Note: the PDK is modified. The flow below ran on IHP SG13G2 with a modified .lib file, in which the cells' delays, pin capacitances and power were randomly rescaled. The results are therefore not those of the original IHP SG13G2. The other PDK files (.lef, .gds, wire RC) are unchanged.

## config.mk

```make
export PLATFORM = ihp-sg13g2
export DESIGN_NAME = player_ball_collider_unit
export DESIGN_NICKNAME = d
export VERILOG_FILES = /design/src/rtl/player_ball_collider_unit.sv
export SDC_FILE = /design/constraint.sdc
export NUM_CORES = 2
export LEC_CHECK = 0
export BUFFER_PORTS_ARGS = -buffer_cell sg13g2_buf_2
export CAP_MARGIN = 25
export CORE_MARGIN = 20
export CORE_UTILIZATION = 55
export CTS_BUF_LIST = sg13g2_buf_4
export DETAILED_ROUTE_END_ITERATION = 10
export LIB_FILES = /design/modified/sg13g2_stdcell_typ_1p20V_25C.lib
export PLACE_DENSITY = 0.74
export REMOVE_ABC_BUFFERS = 1
export SETUP_SLACK_MARGIN = 0.3
export SLEW_MARGIN = 10
export SYNTH_ARGS = -nofsm -noshare
export SYNTH_HDL_FRONTEND = slang
export SYNTH_SLANG_ARGS = --single-unit
```

## constraint.sdc

```tcl
create_clock -name clk -period 3.75 [get_ports clk]
set_input_delay 0.1875 -clock clk [delete_from_list [all_inputs] [get_ports clk]]
set_output_delay 0.1875 -clock clk [all_outputs]
set_load 0.005 [all_outputs]
```

## src/rtl/player_ball_collider_unit.sv

```systemverilog
// Two-stage ball/player contact resolver: stage 1 takes centre deltas, stage 2
// squares them, tests contact and pushes the ball out along the hit axes.
module player_ball_collider_unit #(
  parameter int PLAYER_RADIUS = 16,
  parameter int BALL_RADIUS   = 8,
  parameter int PUSH          = 4
) (
  input  logic        clk,
  input  logic        rst_n,
  input  logic        in_valid,
  input  logic [18:0] old_ball_x,
  input  logic [18:0] old_ball_y,
  input  logic [18:0] player_x,
  input  logic [18:0] player_y,
  input  logic [18:0] old_ball_dir_x,
  input  logic [18:0] old_ball_dir_y,
  output logic        out_valid,
  output logic        hit,
  output logic [18:0] new_ball_x,
  output logic [18:0] new_ball_y,
  output logic [18:0] new_ball_dir_x,
  output logic [18:0] new_ball_dir_y
);

  localparam int          CONTACT = PLAYER_RADIUS + BALL_RADIUS + 2;
  localparam logic [37:0] THRESH  = 38'(CONTACT * CONTACT);
  localparam logic [18:0] PUSH_V  = 19'(PUSH);

  // Stage 1 state
  logic        s1_valid_q, s1_valid_d;
  logic [18:0] s1_adx_q, s1_adx_d;
  logic [18:0] s1_ady_q, s1_ady_d;
  logic        s1_negx_q, s1_negx_d;
  logic        s1_negy_q, s1_negy_d;
  logic [18:0] s1_x_q, s1_x_d;
  logic [18:0] s1_y_q, s1_y_d;
  logic [18:0] s1_vx_q, s1_vx_d;
  logic [18:0] s1_vy_q, s1_vy_d;

  // Stage 2 (output) state
  logic        out_valid_q, out_valid_d;
  logic        hit_q, hit_d;
  logic [18:0] x_q, x_d;
  logic [18:0] y_q, y_d;
  logic [18:0] vx_q, vx_d;
  logic [18:0] vy_q, vy_d;

  logic [18:0] dx, dy;
  logic [37:0] d2;
  logic        horiz, vert, aff_x, aff_y;

  // Escape velocity: keep magnitude, never zero, point away from the player.
  function automatic logic [18:0] resolve_dir(input logic [18:0] dir, input logic neg);
    logic [18:0] mag;
    mag = dir[18] ? 19'(-dir) : dir;
    if (mag == 19'd0) mag = 19'd1;
    return neg ? 19'(-mag) : mag;
  endfunction

  always_comb begin
    dx         = old_ball_x - player_x;
    dy         = old_ball_y - player_y;
    s1_valid_d = in_valid;
    s1_negx_d  = dx[18];
    s1_negy_d  = dy[18];
    s1_adx_d   = dx[18] ? 19'(-dx) : dx;
    s1_ady_d   = dy[18] ? 19'(-dy) : dy;
    s1_x_d     = old_ball_x;
    s1_y_d     = old_ball_y;
    s1_vx_d    = old_ball_dir_x;
    s1_vy_d    = old_ball_dir_y;
  end

  always_comb begin
    d2    = ({19'd0, s1_adx_q} * {19'd0, s1_adx_q}) + ({19'd0, s1_ady_q} * {19'd0, s1_ady_q});
    hit_d = d2 < THRESH;
    horiz = {1'b0, s1_adx_q} > {s1_ady_q, 1'b0};
    vert  = {1'b0, s1_ady_q} > {s1_adx_q, 1'b0};
    // Diagonal is "neither dominant", so each axis is hit unless the other dominates.
    aff_x = hit_d && !vert;
    aff_y = hit_d && !horiz;

    out_valid_d = s1_valid_q;
    x_d  = s1_x_q;
    y_d  = s1_y_q;
    vx_d = s1_vx_q;
    vy_d = s1_vy_q;
    if (aff_x) begin
      x_d  = s1_negx_q ? (s1_x_q - PUSH_V) : (s1_x_q + PUSH_V);
      vx_d = resolve_dir(s1_vx_q, s1_negx_q);
    end
    if (aff_y) begin
      y_d  = s1_negy_q ? (s1_y_q - PUSH_V) : (s1_y_q + PUSH_V);
      vy_d = resolve_dir(s1_vy_q, s1_negy_q);
    end
  end

  always_ff @(posedge clk or negedge rst_n) begin
    if (!rst_n) begin
      s1_valid_q  <= 1'b0;
      s1_adx_q    <= '0;
      s1_ady_q    <= '0;
      s1_negx_q   <= 1'b0;
      s1_negy_q   <= 1'b0;
      s1_x_q      <= '0;
      s1_y_q      <= '0;
      s1_vx_q     <= '0;
      s1_vy_q     <= '0;
      out_valid_q <= 1'b0;
      hit_q       <= 1'b0;
      x_q         <= '0;
      y_q         <= '0;
      vx_q        <= '0;
      vy_q        <= '0;
    end else begin
      s1_valid_q  <= s1_valid_d;
      s1_adx_q    <= s1_adx_d;
      s1_ady_q    <= s1_ady_d;
      s1_negx_q   <= s1_negx_d;
      s1_negy_q   <= s1_negy_d;
      s1_x_q      <= s1_x_d;
      s1_y_q      <= s1_y_d;
      s1_vx_q     <= s1_vx_d;
      s1_vy_q     <= s1_vy_d;
      out_valid_q <= out_valid_d;
      hit_q       <= hit_d;
      x_q         <= x_d;
      y_q         <= y_d;
      vx_q        <= vx_d;
      vy_q        <= vy_d;
    end
  end

  assign out_valid      = out_valid_q;
  assign hit            = hit_q;
  assign new_ball_x     = x_q;
  assign new_ball_y     = y_q;
  assign new_ball_dir_x = vx_q;
  assign new_ball_dir_y = vy_q;

endmodule

```

## ihp-sg13g2_excerpts/config.mk

```make
# Some lines of ihp-sg13g2/config.mk
# The design's config.mk overrides what is set with ?=.
export DONT_USE_CELLS += \
sg13g2_lgcp_1 \
sg13g2_sighold \
sg13g2_slgcp_1 \
sg13g2_dfrbp_2
export IO_PLACER_V ?= Metal2
export IO_PLACER_H ?= Metal3
export CORE_MARGIN ?= 17.5
export PLACE_DENSITY ?= 0.65
export MIN_ROUTING_LAYER    ?= Metal2
export MAX_ROUTING_LAYER    ?= Metal5
```

## ihp-sg13g2_excerpts/tech.lef

```lef
# Some lines of ihp-sg13g2/lef/sg13g2_tech.lef
LAYER Metal2
  TYPE ROUTING ;
  DIRECTION VERTICAL ;
  PITCH 0.48 ;
  WIDTH 0.20 ;
END Metal2
LAYER Metal3
  TYPE ROUTING ;
  DIRECTION HORIZONTAL ;
  PITCH 0.42 ;
  WIDTH 0.20 ;
END Metal3
LAYER Metal4
  TYPE ROUTING ;
  DIRECTION VERTICAL ;
  PITCH 0.48 ;
  WIDTH 0.20 ;
END Metal4
LAYER Metal5
  TYPE ROUTING ;
  DIRECTION HORIZONTAL ;
  PITCH 0.42 ;
  WIDTH 0.20 ;
END Metal5
# Some lines of ihp-sg13g2/lef/sg13g2_stdcell.lef
SITE CoreSite
  CLASS CORE ;
  SIZE 0.48 BY 3.78 ;
END CoreSite
```

## ihp-sg13g2_excerpts/setRC.tcl

```tcl
# Some lines of ihp-sg13g2/setRC.tcl
# Resistance in kohm and capacitance in pF, per um of wire. Final timing uses extracted values instead.
set_layer_rc -layer Metal2 -resistance 2.53519E-03 -capacitance 1.69121E-04
set_layer_rc -layer Metal3 -resistance 1.54329E-03 -capacitance 1.82832E-04
set_layer_rc -layer Metal4 -resistance 6.31424E-04 -capacitance 1.66454E-04
set_layer_rc -layer Metal5 -resistance 6.84051E-04 -capacitance 8.57431E-05
set_wire_rc -signal -resistance 2.07259E-03 -capacitance 1.73072E-04
set_wire_rc -clock -resistance 2.48603E-03 -capacitance 1.44812E-04
```

## ihp-sg13g2_excerpts/modified/cells.lib

```liberty
/* Modified .lib (not the original IHP SG13G2 values) */
/* An excerpt, not the whole library; the values are the modified ones that the flow read. It holds,
   for a selection of cell families, the type with the most total area after synthesis. It also
   covers part of the worst setup path after synthesis. Delay tables are given for some arcs of that
   path, cut to the rows and columns near its slews and loads. Where several tables fit an arc's
   edges, the slowest sets its delay; tables that set no delay on this path are left out. The other
   tables are samples, cut to their first index points. Everything else is left out. */
/* /design/modified/sg13g2_stdcell_typ_1p20V_25C.lib (modified) */
library (sg13g2_stdcell_typ_1p20V_25C) {
  delay_model : table_lookup;
  capacitive_load_unit (1,pf);
  leakage_power_unit : "1pW";
  time_unit : "1ns";
  voltage_unit : "1V";
  nom_voltage : 1.2;
  power_lut_template (POWER_7x7ds1) {
    variable_1 : input_transition_time;
    variable_2 : total_output_net_capacitance;
  }
  lu_table_template (TIMING_DELAY_7x7ds1) {
    variable_1 : input_net_transition;
    variable_2 : total_output_net_capacitance;
  }
  power_lut_template (passive_POWER_7x1ds1) {
    variable_1 : input_transition_time;
  }
  cell (sg13g2_a21oi_1) {
    area : 9.072;
    cell_leakage_power : 256.428;
    pin (Y) {
      direction : "output";
      function : "!((A1*A2)+B1)";
    }
    pin (A1) {
      direction : "input";
      capacitance : 0.00406879;
      rise_capacitance : 0.00403099;
      fall_capacitance : 0.00410659;
    }
    pin (A2) {
      direction : "input";
      capacitance : 0.00411681;
      rise_capacitance : 0.00417936;
      fall_capacitance : 0.00405427;
    }
    pin (B1) {
      direction : "input";
      capacitance : 0.00388569;
      rise_capacitance : 0.00398088;
      fall_capacitance : 0.00379052;
    }
  }
  cell (sg13g2_a221oi_1) {
    area : 14.5152;
    pin (Y) {
      direction : "output";
      function : "!((A1*A2)+(B1*B2)+C1)";
      timing () {
        related_pin : "B2";
        timing_sense : negative_unate;
        timing_type : combinational;
        when : "(A1 * !A2 * B1 * !C1)";
        cell_rise (TIMING_DELAY_7x7ds1) {
          index_1 ("0.0186, 0.0966, 0.174");
          index_2 ("0.001, 0.0234, 0.039");
          values ( \
            "0.0869422, 0.248589, 0.359764", \
            "0.110376, 0.273448, 0.384893", \
            "0.127566, 0.295116, 0.406696" \
          );
        }
      }
    }
    pin (A1) {
      direction : "input";
      capacitance : 0.00400484;
      rise_capacitance : 0.00397069;
      fall_capacitance : 0.004039;
    }
    pin (A2) {
      direction : "input";
      capacitance : 0.00405333;
      rise_capacitance : 0.00411853;
      fall_capacitance : 0.00398816;
    }
    pin (B1) {
      direction : "input";
      capacitance : 0.00394812;
      rise_capacitance : 0.00393688;
      fall_capacitance : 0.00395935;
    }
    pin (B2) {
      direction : "input";
      capacitance : 0.0040778;
      rise_capacitance : 0.00416509;
      fall_capacitance : 0.00399052;
    }
    pin (C1) {
      direction : "input";
      capacitance : 0.00385547;
      rise_capacitance : 0.00396005;
      fall_capacitance : 0.00375088;
    }
  }
  cell (sg13g2_and2_1) {
    area : 9.072;
    cell_leakage_power : 233.937;
    pin (X) {
      direction : "output";
      function : "(A*B)";
      timing () {
        related_pin : "A";
        timing_sense : positive_unate;
        timing_type : combinational;
        cell_rise (TIMING_DELAY_7x7ds1) {
          index_1 ("0.0186, 0.0966");
          index_2 ("0.001, 0.0234");
          values ( \
            "0.0437563, 0.0891541", \
            "0.0650016, 0.111042" \
          );
        }
      }
    }
    pin (A) {
      direction : "input";
      capacitance : 0.00266969;
      rise_capacitance : 0.00267159;
      fall_capacitance : 0.00266778;
    }
    pin (B) {
      direction : "input";
      capacitance : 0.00266293;
      rise_capacitance : 0.00271897;
      fall_capacitance : 0.00260688;
    }
  }
  cell (sg13g2_buf_1) {
    area : 7.2576;
    cell_leakage_power : 243.801;
    pin (X) {
      direction : "output";
      function : "A";
    }
    pin (A) {
      direction : "input";
      capacitance : 0.00276134;
      rise_capacitance : 0.00279713;
      fall_capacitance : 0.00272554;
    }
  }
  cell (sg13g2_buf_8) {
    area : 23.5872;
    pin (X) {
      direction : "output";
      function : "A";
      timing () {
        related_pin : "A";
        timing_sense : positive_unate;
        timing_type : combinational;
        cell_rise (TIMING_DELAY_7x7ds1) {
          index_1 ("0.0186, 0.0966");
          index_2 ("0.001, 0.1872");
          values ( \
            "0.0391093, 0.0900977", \
            "0.0655749, 0.117387" \
          );
        }
      }
    }
    pin (A) {
      direction : "input";
      capacitance : 0.0104503;
      rise_capacitance : 0.0106248;
      fall_capacitance : 0.0102757;
    }
  }
  cell (sg13g2_dfrbpq_1) {
    area : 48.9888;
    cell_leakage_power : 806.615;
    pin (Q) {
      direction : "output";
      function : "IQ";
      timing () {
        related_pin : "CLK";
        timing_sense : non_unate;
        timing_type : rising_edge;
        cell_rise (TIMING_DELAY_7x7ds1) {
          index_1 ("0.0186, 0.0966, 0.174");
          index_2 ("0.001, 0.0234");
          values ( \
            "0.112545, 0.15952", \
            "0.139596, 0.186985", \
            "0.158077, 0.20538" \
          );
        }
      }
    }
    pin (CLK) {
      direction : "input";
      capacitance : 0.00285277;
      rise_capacitance : 0.00305843;
      fall_capacitance : 0.00261283;
      internal_power () {
        rise_power (passive_POWER_7x1ds1) {
          index_1 ("0.0186, 0.0966");
          values ( \
            "0.0111573, 0.0107671" \
          );
        }
      }
    }
    pin (D) {
      direction : "input";
      capacitance : 0.00146221;
      rise_capacitance : 0.00145182;
      fall_capacitance : 0.00147261;
    }
    pin (RESET_B) {
      direction : "input";
      capacitance : 0.00523926;
      rise_capacitance : 0.00524949;
      fall_capacitance : 0.00523073;
    }
    ff (IQ,IQN) {
      clear : "RESET_B'";
      clocked_on : "CLK";
      next_state : "D";
    }
  }
  cell (sg13g2_inv_1) {
    area : 5.4432;
    cell_leakage_power : 98.915;
    pin (Y) {
      direction : "output";
      function : "!(A)";
      timing () {
        related_pin : "A";
        timing_sense : negative_unate;
        timing_type : combinational;
        cell_rise (TIMING_DELAY_7x7ds1) {
          index_1 ("0.0186, 0.0966");
          index_2 ("0.001, 0.0234, 0.039");
          values ( \
            "0.0158348, 0.0653706, 0.0986655", \
            "0.0306717, 0.0980818, 0.132703" \
          );
        }
      }
    }
    pin (A) {
      direction : "input";
      capacitance : 0.00263805;
      rise_capacitance : 0.00268566;
      fall_capacitance : 0.00259045;
    }
  }
  cell (sg13g2_mux2_1) {
    area : 18.144;
    cell_leakage_power : 406.459;
    pin (X) {
      direction : "output";
      function : "(!S*A0)+(S*A1)";
      timing () {
        related_pin : "A0";
        timing_sense : positive_unate;
        timing_type : combinational;
        cell_rise (TIMING_DELAY_7x7ds1) {
          index_1 ("0.0186, 0.0966");
          index_2 ("0.001, 0.0234");
          values ( \
            "0.0396589, 0.0751092", \
            "0.0574862, 0.0931036" \
          );
        }
      }
    }
    pin (A0) {
      direction : "input";
      capacitance : 0.00275274;
      rise_capacitance : 0.00279478;
      fall_capacitance : 0.0027107;
    }
    pin (A1) {
      direction : "input";
      capacitance : 0.00285576;
      rise_capacitance : 0.00289763;
      fall_capacitance : 0.0028139;
    }
    pin (S) {
      direction : "input";
      capacitance : 0.00499981;
      rise_capacitance : 0.00504562;
      fall_capacitance : 0.00495399;
    }
  }
  cell (sg13g2_nand2_1) {
    area : 7.2576;
    cell_leakage_power : 195.802;
    pin (Y) {
      direction : "output";
      function : "!(A*B)";
    }
    pin (A) {
      direction : "input";
      capacitance : 0.00285707;
      rise_capacitance : 0.00289836;
      fall_capacitance : 0.00281578;
    }
    pin (B) {
      direction : "input";
      capacitance : 0.00294834;
      rise_capacitance : 0.00306507;
      fall_capacitance : 0.0028316;
    }
  }
  cell (sg13g2_nand4_1) {
    area : 10.8864;
    pin (Y) {
      direction : "output";
      function : "!(A*B*C*D)";
      timing () {
        related_pin : "A";
        timing_sense : negative_unate;
        timing_type : combinational;
        cell_fall (TIMING_DELAY_7x7ds1) {
          index_1 ("0.0966, 0.174, 0.3294");
          index_2 ("0.001, 0.0234");
          values ( \
            "0.0491374, 0.159006", \
            "0.0600048, 0.17862", \
            "0.0755583, 0.214066" \
          );
        }
      }
    }
    pin (A) {
      direction : "input";
      capacitance : 0.00284232;
      rise_capacitance : 0.00287345;
      fall_capacitance : 0.00281118;
    }
    pin (B) {
      direction : "input";
      capacitance : 0.00298024;
      rise_capacitance : 0.00307591;
      fall_capacitance : 0.00288455;
    }
    pin (C) {
      direction : "input";
      capacitance : 0.00299878;
      rise_capacitance : 0.00310704;
      fall_capacitance : 0.00289052;
    }
    pin (D) {
      direction : "input";
      capacitance : 0.00296935;
      rise_capacitance : 0.00309006;
      fall_capacitance : 0.00284865;
    }
  }
  cell (sg13g2_nor2_1) {
    area : 7.2576;
    cell_leakage_power : 114.434;
    pin (Y) {
      direction : "output";
      function : "!(A+B)";
    }
    pin (A) {
      direction : "input";
      capacitance : 0.00340556;
      rise_capacitance : 0.00337364;
      fall_capacitance : 0.00343748;
    }
    pin (B) {
      direction : "input";
      capacitance : 0.00326935;
      rise_capacitance : 0.0033519;
      fall_capacitance : 0.00318678;
    }
  }
  cell (sg13g2_nor4_2) {
    area : 21.7728;
    pin (Y) {
      direction : "output";
      function : "!(A+B+C+D)";
      timing () {
        related_pin : "C";
        timing_sense : negative_unate;
        timing_type : combinational;
        cell_rise (TIMING_DELAY_7x7ds1) {
          index_1 ("0.0186, 0.0966, 0.174");
          index_2 ("0.001, 0.0468");
          values ( \
            "0.0786811, 0.315195", \
            "0.0990419, 0.337661", \
            "0.112729, 0.358549" \
          );
        }
      }
    }
    pin (A) {
      direction : "input";
      capacitance : 0.00644995;
      rise_capacitance : 0.00637543;
      fall_capacitance : 0.00652445;
    }
    pin (B) {
      direction : "input";
      capacitance : 0.00640322;
      rise_capacitance : 0.00638379;
      fall_capacitance : 0.00642264;
    }
    pin (C) {
      direction : "input";
      capacitance : 0.00635271;
      rise_capacitance : 0.00638417;
      fall_capacitance : 0.00632125;
    }
    pin (D) {
      direction : "input";
      capacitance : 0.00619805;
      rise_capacitance : 0.00640492;
      fall_capacitance : 0.00599117;
    }
  }
  cell (sg13g2_o21ai_1) {
    area : 9.072;
    cell_leakage_power : 169.698;
    pin (Y) {
      direction : "output";
      function : "!((A1+A2)*B1)";
      timing () {
        related_pin : "B1";
        timing_sense : negative_unate;
        timing_type : combinational;
        when : "(!A1 * A2)";
        cell_fall (TIMING_DELAY_7x7ds1) {
          index_1 ("0.0186, 0.0966");
          index_2 ("0.001, 0.0234, 0.039");
          values ( \
            "0.0265633, 0.109116, 0.165026", \
            "0.0446473, 0.143467, 0.200218" \
          );
        }
      }
      internal_power () {
        related_pin : "B1";
        rise_power (POWER_7x7ds1) {
          index_1 ("0.0186, 0.0966, 0.174");
          index_2 ("0.001, 0.0234, 0.039");
          values ( \
            "0.00105295, 0.00137225, 0.00136751", \
            "0.00095759, 0.0012255, 0.00124973", \
            "0.00104978, 0.00113556, 0.00122034" \
          );
        }
      }
    }
    pin (A1) {
      direction : "input";
      capacitance : 0.00357384;
      rise_capacitance : 0.00367203;
      fall_capacitance : 0.00347566;
    }
    pin (A2) {
      direction : "input";
      capacitance : 0.00354104;
      rise_capacitance : 0.00373919;
      fall_capacitance : 0.00334288;
    }
    pin (B1) {
      direction : "input";
      capacitance : 0.00340221;
      rise_capacitance : 0.0034976;
      fall_capacitance : 0.00330682;
    }
  }
  cell (sg13g2_or2_1) {
    area : 9.072;
    cell_leakage_power : 220.598;
    pin (X) {
      direction : "output";
      function : "(A+B)";
      timing () {
        related_pin : "A";
        timing_sense : positive_unate;
        timing_type : combinational;
        cell_fall (TIMING_DELAY_7x7ds1) {
          index_1 ("0.0186, 0.0966");
          index_2 ("0.001, 0.0234, 0.039");
          values ( \
            "0.0593461, 0.100721, 0.123779", \
            "0.0781363, 0.120037, 0.143116" \
          );
        }
      }
    }
    pin (A) {
      direction : "input";
      capacitance : 0.00328344;
      rise_capacitance : 0.00327087;
      fall_capacitance : 0.00329599;
    }
    pin (B) {
      direction : "input";
      capacitance : 0.00305517;
      rise_capacitance : 0.00312412;
      fall_capacitance : 0.00298621;
    }
  }
  cell (sg13g2_xnor2_1) {
    area : 14.5152;
    cell_leakage_power : 457.702;
    pin (Y) {
      direction : "output";
      function : "!(A^B)";
      timing () {
        related_pin : "A";
        timing_sense : non_unate;
        timing_type : combinational;
        cell_rise (TIMING_DELAY_7x7ds1) {
          index_1 ("0.0186, 0.0966, 0.174");
          index_2 ("0.001, 0.0234, 0.039");
          values ( \
            "0.027742, 0.0950716, 0.140937", \
            "0.0417883, 0.111477, 0.157528", \
            "0.0505141, 0.125647, 0.172096" \
          );
        }
      }
      internal_power () {
        related_pin : "B";
        rise_power (POWER_7x7ds1) {
          index_1 ("0.0186, 0.0966");
          index_2 ("0.001, 0.0234, 0.039");
          values ( \
            "0.00469325, 0.00467374, 0.00456727", \
            "0.00449431, 0.00458732, 0.00456472" \
          );
        }
      }
    }
    pin (A) {
      direction : "input";
      capacitance : 0.00517205;
      rise_capacitance : 0.00520258;
      fall_capacitance : 0.00514151;
    }
    pin (B) {
      direction : "input";
      capacitance : 0.00468125;
      rise_capacitance : 0.00470084;
      fall_capacitance : 0.00466165;
    }
  }
}
```

Results with the modified .lib:
# ---- Use of the excerpt's cells after synthesis
# cell_type count total_area_um2
set synth_cells_by_type {}
lappend synth_cells_by_type {xnor2_1 911 13223.3}
lappend synth_cells_by_type {dfrbpq_1 195 9552.8}
lappend synth_cells_by_type {o21ai_1 725 6577.2}
lappend synth_cells_by_type {nand2_1 876 6357.7}
lappend synth_cells_by_type {a21oi_1 529 4799.1}
lappend synth_cells_by_type {buf_1 627 4550.5}
lappend synth_cells_by_type {nor2_1 598 4340.0}
lappend synth_cells_by_type {buf_8 132 3113.5}
lappend synth_cells_by_type {mux2_1 169 3066.3}
lappend synth_cells_by_type {a221oi_1 152 2206.3}
lappend synth_cells_by_type {and2_1 226 2050.3}
lappend synth_cells_by_type {nand4_1 183 1992.2}
lappend synth_cells_by_type {or2_1 124 1124.9}
lappend synth_cells_by_type {inv_1 195 1061.4}
lappend synth_cells_by_type {nor4_2 32 696.7}
lappend synth_cells_by_type {{other types (23)} 2452 27929.1}
lappend synth_cells_by_type {total 8126 92641.5}

# ---- Cell delays on the worst setup path before layout
# No wires, ideal clock.
dict set report synth_launch {
  path_kind {reg-to-reg}
  launch_clock_arrival_ns 0.0000
}
# cell_type arc edges in_slew_ns output_load_pF arc_delay_ns
set synth_arcs {}
lappend synth_arcs {dfrbpq_1 CLK->Q rise->rise 0.0000 0.0106 0.1262}
lappend synth_arcs {buf_8 A->X rise->rise 0.0390 0.0189 0.0509}
lappend synth_arcs {buf_8 A->X rise->rise 0.0167 0.0318 0.0469}
lappend synth_arcs {buf_4 A->X rise->rise 0.0204 0.0402 0.0727}
lappend synth_arcs {buf_8 A->X rise->rise 0.0394 0.0416 0.0574}
lappend synth_arcs {buf_8 A->X rise->rise 0.0244 0.0413 0.0521}
lappend synth_arcs {buf_8 A->X rise->rise 0.0238 0.0378 0.0510}
lappend synth_arcs {buf_4 A->X rise->rise 0.0227 0.0336 0.0698}
lappend synth_arcs {and2_1 A->X rise->rise 0.0351 0.0073 0.0610}
lappend synth_arcs {nor3_1 C->Y rise->fall 0.0289 0.0040 0.0292}
lappend synth_arcs {a221oi_1 B2->Y fall->rise 0.0316 0.0035 0.1089}
lappend synth_arcs {o21ai_1 B1->Y rise->fall 0.0922 0.0040 0.0569}
lappend synth_arcs {{[... 22 more ...]} n/a n/a n/a n/a n/a}
lappend synth_arcs {nand4_1 A->Y rise->fall 0.0966 0.0034 0.0608}
lappend synth_arcs {nor4_1 A->Y fall->rise 0.0509 0.0031 0.1303}
lappend synth_arcs {nand4_1 C->Y rise->fall 0.0995 0.0063 0.0878}
lappend synth_arcs {nor4_2 C->Y fall->rise 0.0654 0.0035 0.1038}
lappend synth_arcs {o21ai_1 B1->Y rise->fall 0.0823 0.0142 0.0976}
lappend synth_arcs {or2_1 A->X fall->fall 0.0887 0.0031 0.0802}
lappend synth_arcs {buf_2 A->X fall->fall 0.0186 0.0260 0.0663}
lappend synth_arcs {nor2_2 B->Y fall->rise 0.0363 0.0106 0.0571}
lappend synth_arcs {buf_8 A->X rise->rise 0.0551 0.0424 0.0629}
lappend synth_arcs {buf_16 A->X rise->rise 0.0251 0.0559 0.0490}
lappend synth_arcs {nand3b_1 C->Y rise->fall 0.0196 0.0037 0.0455}
lappend synth_arcs {a21o_1 A2->X fall->fall 0.0352 0.0015 0.0879}
dict set report synth_path_end {
  t_arrival_ns 3.4967
  required_time_ns 3.6655
  slack_ns 0.1688
}

Results with the modified .lib:
==> impl_metrics.tcl <==
set metrics [dict create \
    min_period_ps 4597 \
    diodes 0 \
    worst-path-max-fanout 7 \
    drt_first_iter_violations 6071 \
    dieArea_mm2 0.2029 \
    cp-end-kind "flip-flop" \
    slew_headroom_pct 79.74 \
    gr-total-overflow 0 \
    rsz0062_at_grt "true" \
    via_per_inst 6.476 \
    port_buffers 194 \
    clkTransAtPathRegs_ps 40 \
    cts_tree "built" \
    route.detailed.drc 0 \
    start_util_pct 55.88 \
    worst_path_most_repeated_cell "o21ai_1" \
    synth_area_leader_cell "xnor2_1" \
    drv_fanout 1 \
    crit_buf_inv 18 \
    die_w_um 450.4 \
    dpl.hpwl_mm 219.9 \
    worstMarginPinSlew_ps 508.0 \
    detail-route-antenna-nets 0 \
    cpPeakStageDelay_ps 300 \
    yosysSeqAreaShare_pct 10.31 \
    wl_metal3_mm 115.2 \
    finalClockSkew_ps 18.34 \
    cts_buffers 49 \
    design_area_mm2 0.1103 \
    num_io_pins 195 \
    htree_levels 5 \
    rows 107 \
    core_region_area_mm2 0.1658 \
    grt.total_usage_pct 16.29 \
    violations "max-fanout violations, negative setup slack" \
    dpl_cell_area_mm2 0.1056 \
    synth_area_leaders "xnor2_1 (14%), dfrbpq_1 (10%), o21ai_1 (7.1%)" \
    synth_ff_type "dfrbpq_1" \
    drive_gt1_share_pct 10.81 \
    arrival_ps 4770 \
    yosys_warnings 1 \
    insertion_delay_ps 300 \
    wirelength_mm 270.4 \
    dr_wl_metal4_mm 34.62 \
    status "finished with violations" \
    synth_seq_cells 195 \
    nets 10255 \
    clock_path_buffers 3 \
    drtPass1Iterations 5 \
    drv_slew 0 \
    grt_pass1_vias 59727 \
    crit_slowest_cell "a221oi_1" \
    synthToLayoutAreaGrowth_pct 19.03 \
    yosysUniqueCellTypes 38 \
    cp_data_required_time_ps 3930 \
    crit_path_start_kind "flip-flop" \
    path_class "reg2reg" \
    timing.fmax_mhz 217.5 \
    setup-violations-final 73 \
    wl_per_cell_um 26.67 \
    final_hold_viol_count 0 \
    grt_pass1_wl_mm 402.8 \
    maxCapViolations 0 \
    tapcell.inserted 0 \
    synth_cells 8126 \
    netlist_area_mm2 0.09265 \
    synth_top_area_share_pct 14.27 \
    antenna_found_initial 1 \
    cts_root_buf "buf_4" \
    die_h_um 450.4 \
    top_layer "Metal5" \
    fin_crit_sh_pct 122.6 \
    place.gp.congestion 0.6184 \
    hp-class "in2reg" \
    path_delay_family "compound AO/OA/AOI/OAI gates" \
    syn_area_per_cell_um2 11.40 \
    cts.sinks 195 \
    setup_ws_ps -847.3 \
    vias 65657 \
    grt_max_degree 17 \
    wl_metal2_mm 119.7 \
]
[kinds of logic (layout without fill, tap and decap cells)]
family | after synthesis | in the layout | share of synthesized area (%)
and+or+nand+nor | 3277 | 3277 | 31.80
xor gates and xnor gates | 1263 | 1263 | 19.79
DFF | 195 | 195 | 10.31
muxes | 169 | 169 | 3.310
buffers and inverters | 1357 | 3370 | 14.29
AOI/OAI and AO/OA | 1865 | 1865 | 20.50
[layout make-up]
class | count | area (um2)
multi-input combinational | 6574 | 70380
fill | 8579 | 55520
timing repair buffer | 3118 | 28500
sequential | 195 | 9566
inverter | 200 | 1103
clock buffer | 49 | 711.2
clock inverter | 3 | 16.33
[worst register-to-register path: cells and delay by family, from the launching register on]
kind                   cells  stage delay [ps]
AO/OA/AOI/OAI             16             1840
multiplexers               1               60
buffers and inverters     18             1290
XOR/XNOR                   3              250
AND/OR/NAND/NOR           11              930
flip-flops                 1              140
[per-layer routing]
layer	up-vias	global-route usage [%]
Metal1	31529	-
Metal4	118	2.906
Metal3	4424	25.30
Metal2	29586	38.48
Metal5	-	0.03499
[placed cells by master, fill, tap and decap left out, drive strengths merged, types with 89 or more instances in the layout]
cell / n
a21o: 208
nor2b: 146
nand4: 183
inv: 203
nor3: 207
a22oi: 238
nand2: 878
a21oi: 542
or2: 124
and4: 89
nand2b: 204
dfrbpq: 195
xnor2: 911
nor4: 103
xor2: 352
buf: 3090
nand3: 267
and2: 226
a221oi: 152
o21ai: 725
mux2: 169
nor2: 607
[cells in the mapped netlist, drive strengths merged, types with 200 or more instances]
master and count:
a21o 208, a21oi 542, a22oi 238, and2 226
buf 1157, inv 200, nand2 878, nand2b 204
nand3 267, nor2 607, nor3 207, o21ai 725
xnor2 911, xor2 352
[per-stage QoR]
stage | worst slack [ps] | setup TNS (ps) | instances | utilization [%] | hold WS [ps]
after floorplan | -1237 | -80700 | 6969 | - | 131.3
after global placement | -735.5 | -48890 | 9882 | 63.68 | 131.9
after detailed placement | -786.0 | -51090 | 9883 | 63.68 | 131.7
after CTS | -533.6 | -34930 | 10070 | 65.77 | 1.844
after global routing | -1023 | -67510 | 10139 | 66.52 | 10.39
final | -847.3 | -55450 | 10139 | 66.52 | 36.90
[path summary, 6_finish.rpt]
path,cells after the start,endpoint,slack [ps],start
min in group asynchronous,1,s1_x_q[13]$_DFF_PN0_,50,rst_n
min,3,s1_adx_q[10]$_DFF_PN0_,40,player_x[10]
min reg2reg,0,new_ball_y[1]$_DFF_PN0_,140,s1_y_q[1]$_DFF_PN0_
max,49,new_ball_dir_y[16]$_DFF_PN0_,-850,s1_ady_q[9]$_DFF_PN0_
max reg2reg,49,new_ball_dir_y[16]$_DFF_PN0_,-850,s1_ady_q[9]$_DFF_PN0_
max in group asynchronous,7,new_ball_y[2]$_DFF_PN0_,2640,rst_n
[timing repair]
| item | in CTS | in global routing |
|---|---|---|
| pin swaps | 79 | 110 |
| hold buffers | 75 | 2 |
| setup endpoints to repair | 86 | 111 |
| gates resized for setup | 130 | 86 |
| hold endpoints to repair | 75 | 2 |
| setup buffers | 60 | 67 |
Power is not shown: default switching activity piles up to over one toggle a cycle in this logic, so the estimate is an artifact.
